### config.mk
export PLATFORM = ihp-sg13g2
export DESIGN_NAME = mult_div_unit
export DESIGN_NICKNAME = d
export VERILOG_FILES = /design/src/rtl/mult_div_unit.sv
export SDC_FILE = /design/constraint.sdc
export NUM_CORES = 1
export LEC_CHECK = 0
export BUFFER_PORTS_ARGS = -buffer_cell sg13g2_buf_2
export CAP_MARGIN = 25
export CORE_UTILIZATION = 49
export DETAILED_ROUTE_END_ITERATION = 10
export PLACE_DENSITY = 0.7
export SETUP_SLACK_MARGIN = 0.15
export SKIP_CTS_REPAIR_TIMING = 1
export SYNTH_ARGS = -nofsm -noshare
export SYNTH_HDL_FRONTEND = slang
export SYNTH_SLANG_ARGS = --single-unit
export TNS_END_PERCENT = 1
### constraint.sdc
create_clock -name clk -period 3.1 [get_ports clk]
set_clock_uncertainty 0.05 [all_clocks]
set_input_delay 0.31 -clock clk [delete_from_list [all_inputs] [get_ports clk]]
set_output_delay 0.31 -clock clk [all_outputs]
set_load 0.01 [all_outputs]
### src/rtl/mult_div_unit.sv
// mult_div_unit
//   Iterative 32-bit multiply/divide unit with architectural HI/LO registers.
//   MULTU/MULT use one radix-2 shift-add step per cycle on a 64-bit product
//   accumulator. DIVU/DIV use one restoring shift-subtract step per cycle.
//   Signed ops run on operand magnitudes, and the sign fixup is applied in
//   FINISH. Fixed latency: 1 accept + 32 steps + 1 finish.
//
//   state  | meaning
//   -------+---------------------------------------------------------------
//   IDLE   | accepts start or MTHI/MTLO writes; start wins over writes
//   RUN    | 32 iteration steps; hi/lo are held
//   FINISH | sign fixup, hi/lo written, done pulses on the following cycle
//
// Ports
//   clk, rst          clock, synchronous active-high reset
//   i_start, i_op     request and opcode (00 MULTU, 01 MULT, 10 DIVU, 11 DIV)
//   i_a, i_b          operands, latched at start
//   i_wr_hi, i_wr_lo  MTHI/MTLO strobes, using i_wdata as the data
//   o_busy, o_done    operation in progress / one-cycle result-valid pulse
//   o_hi, o_lo        HI/LO registers
module mult_div_unit (
  input  logic        clk,
  input  logic        rst,
  input  logic        i_start,
  input  logic [1:0]  i_op,
  input  logic [31:0] i_a,
  input  logic [31:0] i_b,
  input  logic        i_wr_hi,
  input  logic        i_wr_lo,
  input  logic [31:0] i_wdata,
  output logic        o_busy,
  output logic        o_done,
  output logic [31:0] o_hi,
  output logic [31:0] o_lo
);

  typedef enum logic [1:0] {
    S_IDLE   = 2'd0,
    S_RUN    = 2'd1,
    S_FINISH = 2'd2
  } state_t;

  state_t      r_state;
  state_t      w_next;
  logic [4:0]  r_count;
  logic        r_is_div;
  logic        r_neg_res;   // product / quotient gets negated
  logic        r_neg_rem;   // remainder gets negated (dividend was negative)
  logic        r_b_zero;
  logic [31:0] r_a;         // multiplicand, or dividend shifting into quotient
  logic [31:0] r_b;         // multiplier (shifts right), or divisor
  logic [31:0] r_rem;
  logic [63:0] r_acc;
  logic [31:0] r_hi;
  logic [31:0] r_lo;
  logic        r_done;

  logic        w_signed;
  logic [31:0] w_a_mag;
  logic [31:0] w_b_mag;
  logic [32:0] w_sum;
  logic [32:0] w_shift;
  logic        w_ge;
  logic [31:0] w_diff;
  logic [63:0] w_prod;
  logic [31:0] w_quo;
  logic [31:0] w_rem;

  assign w_signed = i_op[0];
  assign w_a_mag  = (w_signed && i_a[31]) ? (32'd0 - i_a) : i_a;
  assign w_b_mag  = (w_signed && i_b[31]) ? (32'd0 - i_b) : i_b;

  // Shift-add step: add the multiplicand into the upper half, and keep the carry as bit 63.
  assign w_sum = {1'b0, r_acc[63:32]} + {1'b0, (r_b[0] ? r_a : 32'd0)};

  // Restoring divide step. When w_ge holds, the true difference is below the divisor.
  // That means it fits in 32 bits, so a 32-bit subtract is exact.
  assign w_shift = {r_rem, r_a[31]};
  assign w_ge    = (w_shift >= {1'b0, r_b});
  assign w_diff  = w_shift[31:0] - r_b;

  assign w_prod = r_neg_res ? (64'd0 - r_acc) : r_acc;
  assign w_quo  = r_b_zero ? 32'hFFFF_FFFF :
                  (r_neg_res ? (32'd0 - r_a) : r_a);
  // With a zero divisor the remainder ends up as |a|.
  // Re-applying the dividend sign therefore gives back the original a.
  assign w_rem  = r_neg_rem ? (32'd0 - r_rem) : r_rem;

  always_ff @(posedge clk) begin
    if (rst) r_state <= S_IDLE;
    else     r_state <= w_next;
  end

  always_comb begin
    w_next = r_state;
    case (r_state)
      S_IDLE:   if (i_start) w_next = S_RUN;
      S_RUN:    if (r_count == 5'd31) w_next = S_FINISH;
      S_FINISH: w_next = S_IDLE;
      default:  w_next = S_IDLE;
    endcase
  end

  always_ff @(posedge clk) begin
    if (rst) begin
      r_count   <= 5'd0;
      r_is_div  <= 1'b0;
      r_neg_res <= 1'b0;
      r_neg_rem <= 1'b0;
      r_b_zero  <= 1'b0;
      r_a       <= 32'd0;
      r_b       <= 32'd0;
      r_rem     <= 32'd0;
      r_acc     <= 64'd0;
      r_hi      <= 32'd0;
      r_lo      <= 32'd0;
      r_done    <= 1'b0;
    end else begin
      r_done <= 1'b0;
      case (r_state)
        S_IDLE: begin
          if (i_start) begin
            r_count   <= 5'd0;
            r_is_div  <= i_op[1];
            r_neg_res <= w_signed & (i_a[31] ^ i_b[31]);
            r_neg_rem <= w_signed & i_a[31];
            r_b_zero  <= i_op[1] & (i_b == 32'd0);
            r_a       <= w_a_mag;
            r_b       <= w_b_mag;
            r_rem     <= 32'd0;
            r_acc     <= 64'd0;
          end else begin
            if (i_wr_hi) r_hi <= i_wdata;
            if (i_wr_lo) r_lo <= i_wdata;
          end
        end
        S_RUN: begin
          r_count <= r_count + 5'd1;
          if (r_is_div) begin
            r_rem <= w_ge ? w_diff : w_shift[31:0];
            r_a   <= {r_a[30:0], w_ge};
          end else begin
            r_acc <= {w_sum, r_acc[31:1]};
            r_b   <= {1'b0, r_b[31:1]};
          end
        end
        S_FINISH: begin
          r_done <= 1'b1;
          if (r_is_div) begin
            r_hi <= w_rem;
            r_lo <= w_quo;
          end else begin
            r_hi <= w_prod[63:32];
            r_lo <= w_prod[31:0];
          end
        end
        default: ;
      endcase
    end
  end

  assign o_busy = (r_state != S_IDLE);
  assign o_done = r_done;
  assign o_hi   = r_hi;
  assign o_lo   = r_lo;

endmodule
==> results of run 1 <==
==> critical path: cells and delay by family (launching register included) <==
kind	cells	cell delay, ns
XOR/XNOR	1	0.11
flip-flops	1	0.20
AND/OR/NAND/NOR	5	0.70
AO/OA/AOI/OAI	4	0.45
buffers and inverters	20	1.47
==> report_power, final <==
part	switching [W]	total (W)	internal, W
registers	0.0000958	0.00438	0.00428
clock network	0.000979	0.00269	0.00171
logic	0.000710	0.00114	0.000426
total	0.00178	0.00821	0.00642
==> cell families (layout without fill, tap and decap cells) <==
family	count (synthesis)	after routing	synth area share [%]
AND/OR/NAND/NOR	1079	1079	25.54
AO/OA/AOI/OAI	678	678	19.57
buffers and inverters	475	690	9.553
XOR/XNOR	284	284	11.58
flip-flops	236	236	32.47
multiplexers	25	25	1.274
other	1	236	0.02038
==> final timing paths <==
path,slack (ns),to,start,depth (start not counted)
worst min-delay path,0.11,r_b_zero,rst,2
worst max-delay path,0.002,o_lo[12],r_acc[5],30
worst max register to register,0.002,o_lo[12],r_acc[5],30
worst min register to register,0.24,r_count[4],r_count[4],2
==> area by class of cell <==
class,instances,area (µm²)
Clock buffer,41,1664
Clock inverter,1,10.89
Fill cell,4077,30640
Inverter,88,479.0
Multi-Input combinational cell,2066,20700
Sequential cell,236,11580
Tie cell,236,1713
Timing Repair Buffer,560,4471
==> cell usage in the layout (no fill, tap or decap), types with 67 or more instances in the layout <==
cell type,netlist,layout
nor2_1,320,320
a22oi_1,91,91
a221oi_1,112,112
xor2_1,126,126
nand2b_1,68,67
buf_1,361,363
nand2_1,294,294
a21oi_1,204,202
tiehi,1,236
inv_1,88,88
nor3_1,67,67
nand3_1,81,81
o21ai_1,258,258
buf_2,17,193
dfrbpq_1,236,227
xnor2_1,158,158
==> state kept, by name, summed over array words and instances, names as in the netlist <==
| register | flops |
|---|---|
| r_rem | 32 |
| o_lo | 32 |
| r_neg_res | 1 |
| r_is_div | 1 |
| r_a | 32 |
| r_b | 32 |
| r_acc | 64 |
| r_neg_rem | 1 |
| o_done | 1 |
| r_b_zero | 1 |
| o_hi | 32 |
| r_count | 5 |
| r_state | 2 |
==> synth_stat cells (25+ instances only) <==
library cell / count / share of area, %
a21oi_1: 204 / 5.2
a221oi_1: 112 / 4.6
a22oi_1: 91 / 2.8
and2_1: 39 / 0.99
buf_1: 361 / 7.4
dfrbpq_1: 236 / 32
inv_1: 88 / 1.3
mux2_1: 25 / 1.3
nand2_1: 294 / 6.0
nand2b_1: 68 / 1.7
nand3_1: 81 / 2.1
nor2_1: 320 / 6.5
nor2b_1: 53 / 1.4
nor3_1: 67 / 1.7
o21ai_1: 258 / 6.6
or2_1: 48 / 1.2
xnor2_1: 158 / 6.4
xor2_1: 126 / 5.1
==> layer usage <==
| layer | part of all wire, % | GRT usage [%] | vias to the layer above |
|---|---|---|---|
| Metal1 | - | - | 10180 |
| Metal2 | 50 | 30.60 | 9480 |
| Metal3 | 40 | 17.53 | 971 |
| Metal4 | 9.2 | 1.693 | 12 |
| Metal5 | 0.25 | 0.09202 | - |
==> per-stage QoR <==
step                std cells  total power (W)
floorplan                3013         0.005132
global placement         3097         0.005476
detailed placement       3097         0.005502
CTS                      3139         0.008185
global route             3228         0.008459
finish                   3228         0.008206
==> impl_metrics.env, run 1 <==
export IMPL_timing_final_crit_share_pct=99.95
export IMPL_clockBufferDepth=3
export IMPL_area_delta_synth_final_pct=14.04
export IMPL_clk_pin_slew_ns=0.02
export IMPL_core_area_um2=71250
export IMPL_critical_path_class="register to register"
export IMPL_cts_tree="done"
export IMPL_yosysSeqAreaShare_pct=32.47
export IMPL_setup_ws_ns=0.001656
export IMPL_gr_usage_all_layers_pct=12.11
export IMPL_end_kind="register"
export IMPL_yosys_warnings=1
export IMPL_min_path_type="input pin to register"
export IMPL_rows=70
export IMPL_setup_viol=0
export IMPL_antenna_found_initial=0
export IMPL_gp_congestion=0.5410
export IMPL_whs_ns=0.1101
export IMPL_final_cell_area_um2=40620
export IMPL_post_route_util_pct=57.00
export IMPL_drv_fanout=0
export IMPL_synth_ff_type="dfrbpq_1"
export IMPL_avgSynthCellArea_um2=12.82
export IMPL_cts_sinks=236
export IMPL_drt_iter0_markers=1529
export IMPL_arrival_ns=3.22
export IMPL_worst_path_max_delay_cell="or4_1"
export IMPL_period_needed_ns=3.098
export IMPL_final_setup_tns_ns=0
export IMPL_cts_buffers_inserted=39
export IMPL_ant_nets=0
export IMPL_wl_per_cell_um=27.84
export IMPL_cp_required_ns=3.22
export IMPL_syn_inst=2778
export IMPL_vias=20650
export IMPL_cpMostUsedCell="buf_1"
export IMPL_root_buffer="buf_8"
export IMPL_drive_above_1_share_pct=8.240
export IMPL_start_util_pct=49.98
export IMPL_grt_pass1_vias=19460
export IMPL_grt_max_degree=9
export IMPL_routedLengthmetal2_mm=45.02
export IMPL_wl_metal3_mm=36.37
export IMPL_startpoint_type="register"
export IMPL_fmax_ghz=0.3228
export IMPL_slew_headroom_pct=79.11
export IMPL_viasPerCell=6.396
export IMPL_port_buffer_count=168
export IMPL_grt_overflow_total=0
export IMPL_final_nets=3330
export IMPL_crit_path_max_incr_delay_ns=0.25
export IMPL_clk_latency_ns=0.30
export IMPL_cts_htree_levels=3
export IMPL_io_pins=169
export IMPL_finalHoldViolCount=0
export IMPL_dp_hpwl_mm=72.59
export IMPL_die_x_um=304.6
export IMPL_post_route_drc_count=0
export IMPL_nWellTaps=0
export IMPL_die_y_um=304.6
export IMPL_rsz0062_at_grt="true"
export IMPL_power_density_nw_per_um2=202.0
export IMPL_grt_pass1_wl_mm=134.4
export IMPL_dieArea_um2=92780
export IMPL_placed_cell_area_um2=38180
export IMPL_wl_metal4_mm=8.269
export IMPL_status="complete, no violations"
export IMPL_slew_viol_final=0
export IMPL_cap_viol_max_count=0
export IMPL_netlist_area_um2=35610
export IMPL_yosysUniqueCellTypes=34
export IMPL_cp_max_fo=4
export IMPL_worst_pin_slew_ns=0.5237
export IMPL_ys_ff_latch=236
export IMPL_peakVddDrop_uv=5308
export IMPL_drt_total_wl_mm=89.88
export IMPL_place_ws_ns=0.05967
export IMPL_leakagePower_nw=2091
export IMPL_firstDrtPassIters=4
export IMPL_diodes=0
Power figures use the tool's default switching activity.
==> run 2, diff against run 1 <==
Settings changed: CORE_ASPECT_RATIO from default to 0.5, CORE_UTILIZATION 49 to 56, GPL_ROUTABILITY_DRIVEN from default to 0, PLACE_DENSITY 0.7 to 0.79.
==> run 2 against run 1 <==
Global-route usage rose by 0.86 points. Design area rose by 0.27%. Sequential cell count unchanged. Wire length fell by 3.4%. Non-clock buffer count decreased by 35. Largest power group unchanged. Critical path depth is 10 lower. Final cell count decreased by 1.1%. Sequential share of layout area down 0.051 points.
==> impl_metrics.env, run 2 (synthesis results as in run 1) <==
export IMPL_placed_cell_area_um2=38110
export IMPL_gr_usage_all_layers_pct=12.97
export IMPL_holdPathEnd="r_is_div"
export IMPL_die_y_um=213.3
export IMPL_post_route_drc_count=0
export IMPL_drv_fanout=0
export IMPL_fmax_ghz=0.3320
export IMPL_grt_overflow_total=0
export IMPL_wl_per_cell_um=27.18
export IMPL_cts_sinks=236
export IMPL_cp_required_ns=3.19
export IMPL_clockBufferDepth=3
export IMPL_grt_pass1_wl_mm=129.9
export IMPL_r2r_end="r_rem[19]"
export IMPL_finalHoldViolCount=0
export IMPL_dieArea_um2=83550
export IMPL_grt_max_degree=9
export IMPL_rrSetupSlack_ns=0.09
export IMPL_cts_buffers_inserted=39
export IMPL_slew_headroom_pct=82.86
export IMPL_worst_path_max_delay_cell="or4_1"
export IMPL_clk_latency_ns=0.27
export IMPL_crit_path_max_incr_delay_ns=0.26
export IMPL_cts_tree="done"
export IMPL_peakVddDrop_uv=4780
export IMPL_layout_common_cells="buf_1, nor2_1, nand2_1"
export IMPL_final_nets=3295
export IMPL_vias=20300
export IMPL_ff2ff_path_depth=20
export IMPL_startpoint_type="register"
export IMPL_worstPathCellList="nor2b_2, o21ai_1, a221oi_1, buf_2, a22oi_1, a22oi_1, nand3_1, a221oi_1, or4_1, nand4_1, buf_2, o21ai_1, buf_1, a221oi_1, or4_1, buf_8, buf_16, nand4_1, xor2_1, o21ai_1"
export IMPL_die_x_um=391.6
export IMPL_root_buffer="buf_16"
export IMPL_whs_ns=0.1842
export IMPL_largest_register_ffs=64
export IMPL_end_kind="register"
export IMPL_cap_viol_max_count=0
export IMPL_area_delta_synth_final_pct=14.35
export IMPL_final_cell_area_um2=40730
export IMPL_drt_iter0_markers=1572
export IMPL_rsz0062_at_grt="true"
export IMPL_cp_max_fo=8
export IMPL_viasPerCell=6.356
export IMPL_hold_path_startpoint="i_op[1]"
export IMPL_drt_total_wl_mm=86.79
export IMPL_leakagePower_nw=1527
export IMPL_worst_pin_slew_ns=0.4297
export IMPL_start_util_pct=57.51
export IMPL_status="complete, no violations"
export IMPL_grt_pass1_vias=18990
export IMPL_nFillCells=3245
export IMPL_clk_pin_slew_ns=0.03
export IMPL_timing_final_crit_share_pct=97.16
export IMPL_drive_above_1_share_pct=8.675
export IMPL_mostFrequentLayoutCell="buf_1"
export IMPL_firstDrtPassIters=5
export IMPL_top_register="r_acc"
export IMPL_arrival_ns=3.10
export IMPL_antenna_found_initial=0
export IMPL_worstReg2RegStart="r_b[3]"
export IMPL_min_path_type="input pin to register"
export IMPL_rows=46
export IMPL_nWellTaps=0
export IMPL_setup_viol=0
export IMPL_critical_path_class="register to register"
export IMPL_core_area_um2=61930
export IMPL_period_needed_ns=3.012
export IMPL_port_buffer_count=168
export IMPL_hold_path_depth=3
export IMPL_power_density_nw_per_um2=207.3
export IMPL_ant_nets=0
export IMPL_slew_viol_final=0
export IMPL_cts_htree_levels=3
export IMPL_diodes=0
export IMPL_dp_hpwl_mm=68.77
export IMPL_io_pins=169
run 2: critical path: cells and delay by family, from the launching register on:
kind	cells	cell delay [ns]
AOI/OAI and AO/OA	8	1.06
xor gates and xnor gates	1	0.12
buffers and inverters	5	0.57
DFF	1	0.21
and+or+nand+nor	6	0.89
run 2: worst max path at each step:
| stage | startpoint | end | slack (ns) |
|---|---|---|---|
| after floorplan | r_acc[0] | o_hi[29] | 0.20 |
| after global routing | r_b[3] | r_rem[20] | -0.07 |
| after CTS | r_b[3] | r_rem[29] | -0.15 |
| after global placement | r_b[3] | r_rem[19] | 0.09 |
| final | r_b[3] | r_rem[19] | 0.09 |
| after detailed placement | r_b[3] | r_rem[29] | -0.14 |
run 2: per-layer routing:
layer / vias up / global-route usage (%) / routed length (µm)
Metal3: 985 / 19.07 / 34680
Metal1: 10120 / - / -
Metal5: - / 0.7082 / 1178
Metal4: 32 / 0.6899 / 6740
Metal2: 9161 / 32.91 / 44190
run 2: final cells by class:
class	count	area [µm²]	area share [%]
sequential	236	11590	28.46
tie	236	1713	4.206
clock buffer	41	1860	4.567
multi-input combinational	2066	20810	51.10
inverter	88	479.0	1.176
clock inverter	1	10.89	0.02673
timing repair buffer	525	4262	10.47
run 2: report_power, final:
group / total (W) / switching, W / internal, W
Clock: 0.00293 / 0.00100 / 0.00193
Sequential: 0.00438 / 0.0000974 / 0.00428
Combinational: 0.00113 / 0.000696 / 0.000434
run 2: per-stage QoR:
step                      setup slack (ns)  power [W]  TNS (ns)  utilization (%)  std cells
after floorplan                     0.2034   0.005132         0                -       3013
after global placement             0.08524   0.005440         0            61.54       3093
after detailed placement           -0.1357   0.005462    -2.134            61.54       3093
after CTS                          -0.1509   0.008374    -2.564            64.56       3135
after global routing              -0.07149   0.008682   -0.7749            65.76       3193
final                              0.08812   0.008443         0            65.76       3193
==> run 3, diff against run 2 <==
Settings changed: CORE_ASPECT_RATIO 0.5 to default.
==> run 3 against run 2 <==
Critical path depth shrank 1. Critical path type unchanged. Largest cell class unchanged. Sequential power about the same. Largest power group unchanged. Final cell count decreased by 0.47%. Non-clock buffer count shrank 15. Combinational power about the same. Sequential share of layout area increased by 0.29 points. Design area decreased by 1.1%. Hold slack worse by 0.044 ns. Wire length increased by 1.8%. Register-to-register slack worse by 0.02 ns.
==> impl_metrics.env, run 3 (synthesis results as in run 1) <==
export IMPL_endpoint="r_rem[3]"
export IMPL_cts_sinks=236
export IMPL_worstPathCellList="nor2b_2, o21ai_1, a221oi_1, a22oi_1, a22oi_1, nand3_1, buf_1, a221oi_1, buf_2, or4_1, nand4_1, o21ai_1, a221oi_1, or4_1, buf_8, buf_8, nand3_1, xor2_1, o21ai_1"
export IMPL_peakVddDrop_uv=9386
export IMPL_wl_per_cell_um=27.81
export IMPL_worst_pin_slew_ns=0.5427
export IMPL_final_nets=3280
export IMPL_worstReg2RegStart="r_b[3]"
export IMPL_nWellTaps=0
export IMPL_critPathLaunch="r_b[3]"
export IMPL_cp_required_ns=3.22
export IMPL_min_path_type="input pin to register"
export IMPL_setup_ws_ns=0.06641
export IMPL_timing_final_crit_share_pct=97.86
export IMPL_startpoint_type="register"
export IMPL_vias=20800
export IMPL_largest_register_ffs=64
export IMPL_cts_htree_levels=3
export IMPL_nFillCells=3319
export IMPL_ant_nets=0
export IMPL_pwr_share_seq_pct=53.4
export IMPL_period_needed_ns=3.034
export IMPL_core_area_um2=62750
export IMPL_rrSetupSlack_ns=0.07
export IMPL_drive_above_1_share_pct=8.024
export IMPL_leakagePower_nw=1598
export IMPL_grt_pass1_vias=19330
export IMPL_cts_buffers_inserted=39
export IMPL_dp_hpwl_mm=72.04
export IMPL_rows=66
export IMPL_layout_common_cells="buf_1, nor2_1, nand2_1"
export IMPL_port_buffer_count=168
export IMPL_setup_viol=0
export IMPL_grt_max_degree=9
export IMPL_p_switching_w=0.001774
export IMPL_ff2ff_path_depth=19
export IMPL_drt_total_wl_mm=88.37
export IMPL_area_delta_synth_final_pct=13.06
export IMPL_slew_viol_final=0
export IMPL_firstDrtPassIters=5
export IMPL_io_pins=169
export IMPL_top_register="r_acc"
export IMPL_die_y_um=287.2
export IMPL_power_frac_comb_pct=13.9
export IMPL_crit_path_max_incr_delay_ns=0.26
export IMPL_viasPerCell=6.545
export IMPL_finalHoldViolCount=0
export IMPL_cap_viol_max_count=0
export IMPL_p_int_w=0.006417
export IMPL_status="complete, no violations"
export IMPL_grt_overflow_total=0
export IMPL_cts_tree="done"
export IMPL_diodes=0
export IMPL_gr_usage_all_layers_pct=13.61
export IMPL_slew_headroom_pct=78.36
export IMPL_swShare_pct=21.65
export IMPL_drv_fanout=0
export IMPL_whs_ns=0.1400
export IMPL_dieArea_um2=82480
export IMPL_critical_path_class="register to register"
export IMPL_place_ws_ns=-0.03747
export IMPL_end_kind="register"
export IMPL_post_route_drc_count=0
export IMPL_p_clk_share_pct=32.7
export IMPL_die_x_um=287.2
export IMPL_finalPower_w=0.008193
export IMPL_worst_path_max_delay_cell="or4_1"
export IMPL_cp_max_fo=8
export IMPL_clk_pin_slew_ns=0.03
export IMPL_clockBufferDepth=3
export IMPL_grt_pass1_wl_mm=133.7
export IMPL_rsz0062_at_grt="true"
export IMPL_drt_iter0_markers=1798
export IMPL_antenna_found_initial=0
export IMPL_post_route_util_pct=64.17
export IMPL_power_density_nw_per_um2=203.5
export IMPL_fmax_ghz=0.3296
export IMPL_clk_latency_ns=0.30
export IMPL_r2r_end="r_rem[3]"
export IMPL_start_util_pct=56.76
export IMPL_arrival_ns=3.15
export IMPL_mostFrequentLayoutCell="buf_1"
export IMPL_root_buffer="buf_8"
[run 3: area by class of cell]
| class | count | area [µm²] | share of cell area (%) |
|---|---|---|---|
| multi-input combinational | 2066 | 20730 | 51.47 |
| sequential | 236 | 11570 | 28.74 |
| timing repair buffer | 510 | 4101 | 10.18 |
| tie | 236 | 1713 | 4.254 |
| clock buffer | 41 | 1664 | 4.132 |
| inverter | 88 | 479.0 | 1.190 |
| clock inverter | 1 | 10.89 | 0.02704 |
[run 3: how the worst min path moves through the flow]
stage / from / endpoint / slack (ns) / cells past startpoint
6_report: rst / r_neg_res / 0.14 / 2
5_1_grt: rst / r_neg_res / 0.11 / 2
2_1_floorplan: r_count[4] / r_count[4] / 0.22 / 2
3_5_place_dp: r_count[4] / r_count[4] / 0.24 / 2
3_3_place_gp: r_count[4] / r_count[4] / 0.23 / 2
4_1_cts: rst / r_neg_res / 0.11 / 2
[run 3: power by group through the flow]
stage	Combinational, W	Sequential, W	Clock (W)
CTS	0.00109	0.00437	0.00268
global route	0.00125	0.00438	0.00280
detailed placement	0.00109	0.00440	0
global placement	0.00106	0.00440	0
floorplan	0.000794	0.00434	0
finish	0.00114	0.00437	0.00268
[run 3: stage by stage]
stage,setup TNS (ns),instance area (µm²),std cells
6_report,0,40270,3178
5_1_grt,-3.123,40270,3178
4_1_cts,-0.5830,39770,3133
3_5_place_dp,-0.1371,38090,3091
3_3_place_gp,0,38090,3091
2_1_floorplan,0,37320,3013
[run 3: per-layer routing]
| layer | track usage, % | vias to the layer above | wire, µm |
|---|---|---|---|
| Metal1 | - | 10100 | - |
| Metal2 | 35.08 | 9475 | 44210 |
| Metal3 | 19.36 | 1194 | 35240 |
| Metal4 | 1.714 | 26 | 8798 |
| Metal5 | 0 | - | 133 |
[run 3: critical path: cells and delay by family (launching register included)]
family,cells,cell delay (ns)
AOI/OAI and AO/OA,8,1.18
and+or+nand+nor,6,0.90
buffers and inverters,4,0.43
DFF,1,0.21
xor gates and xnor gates,1,0.13
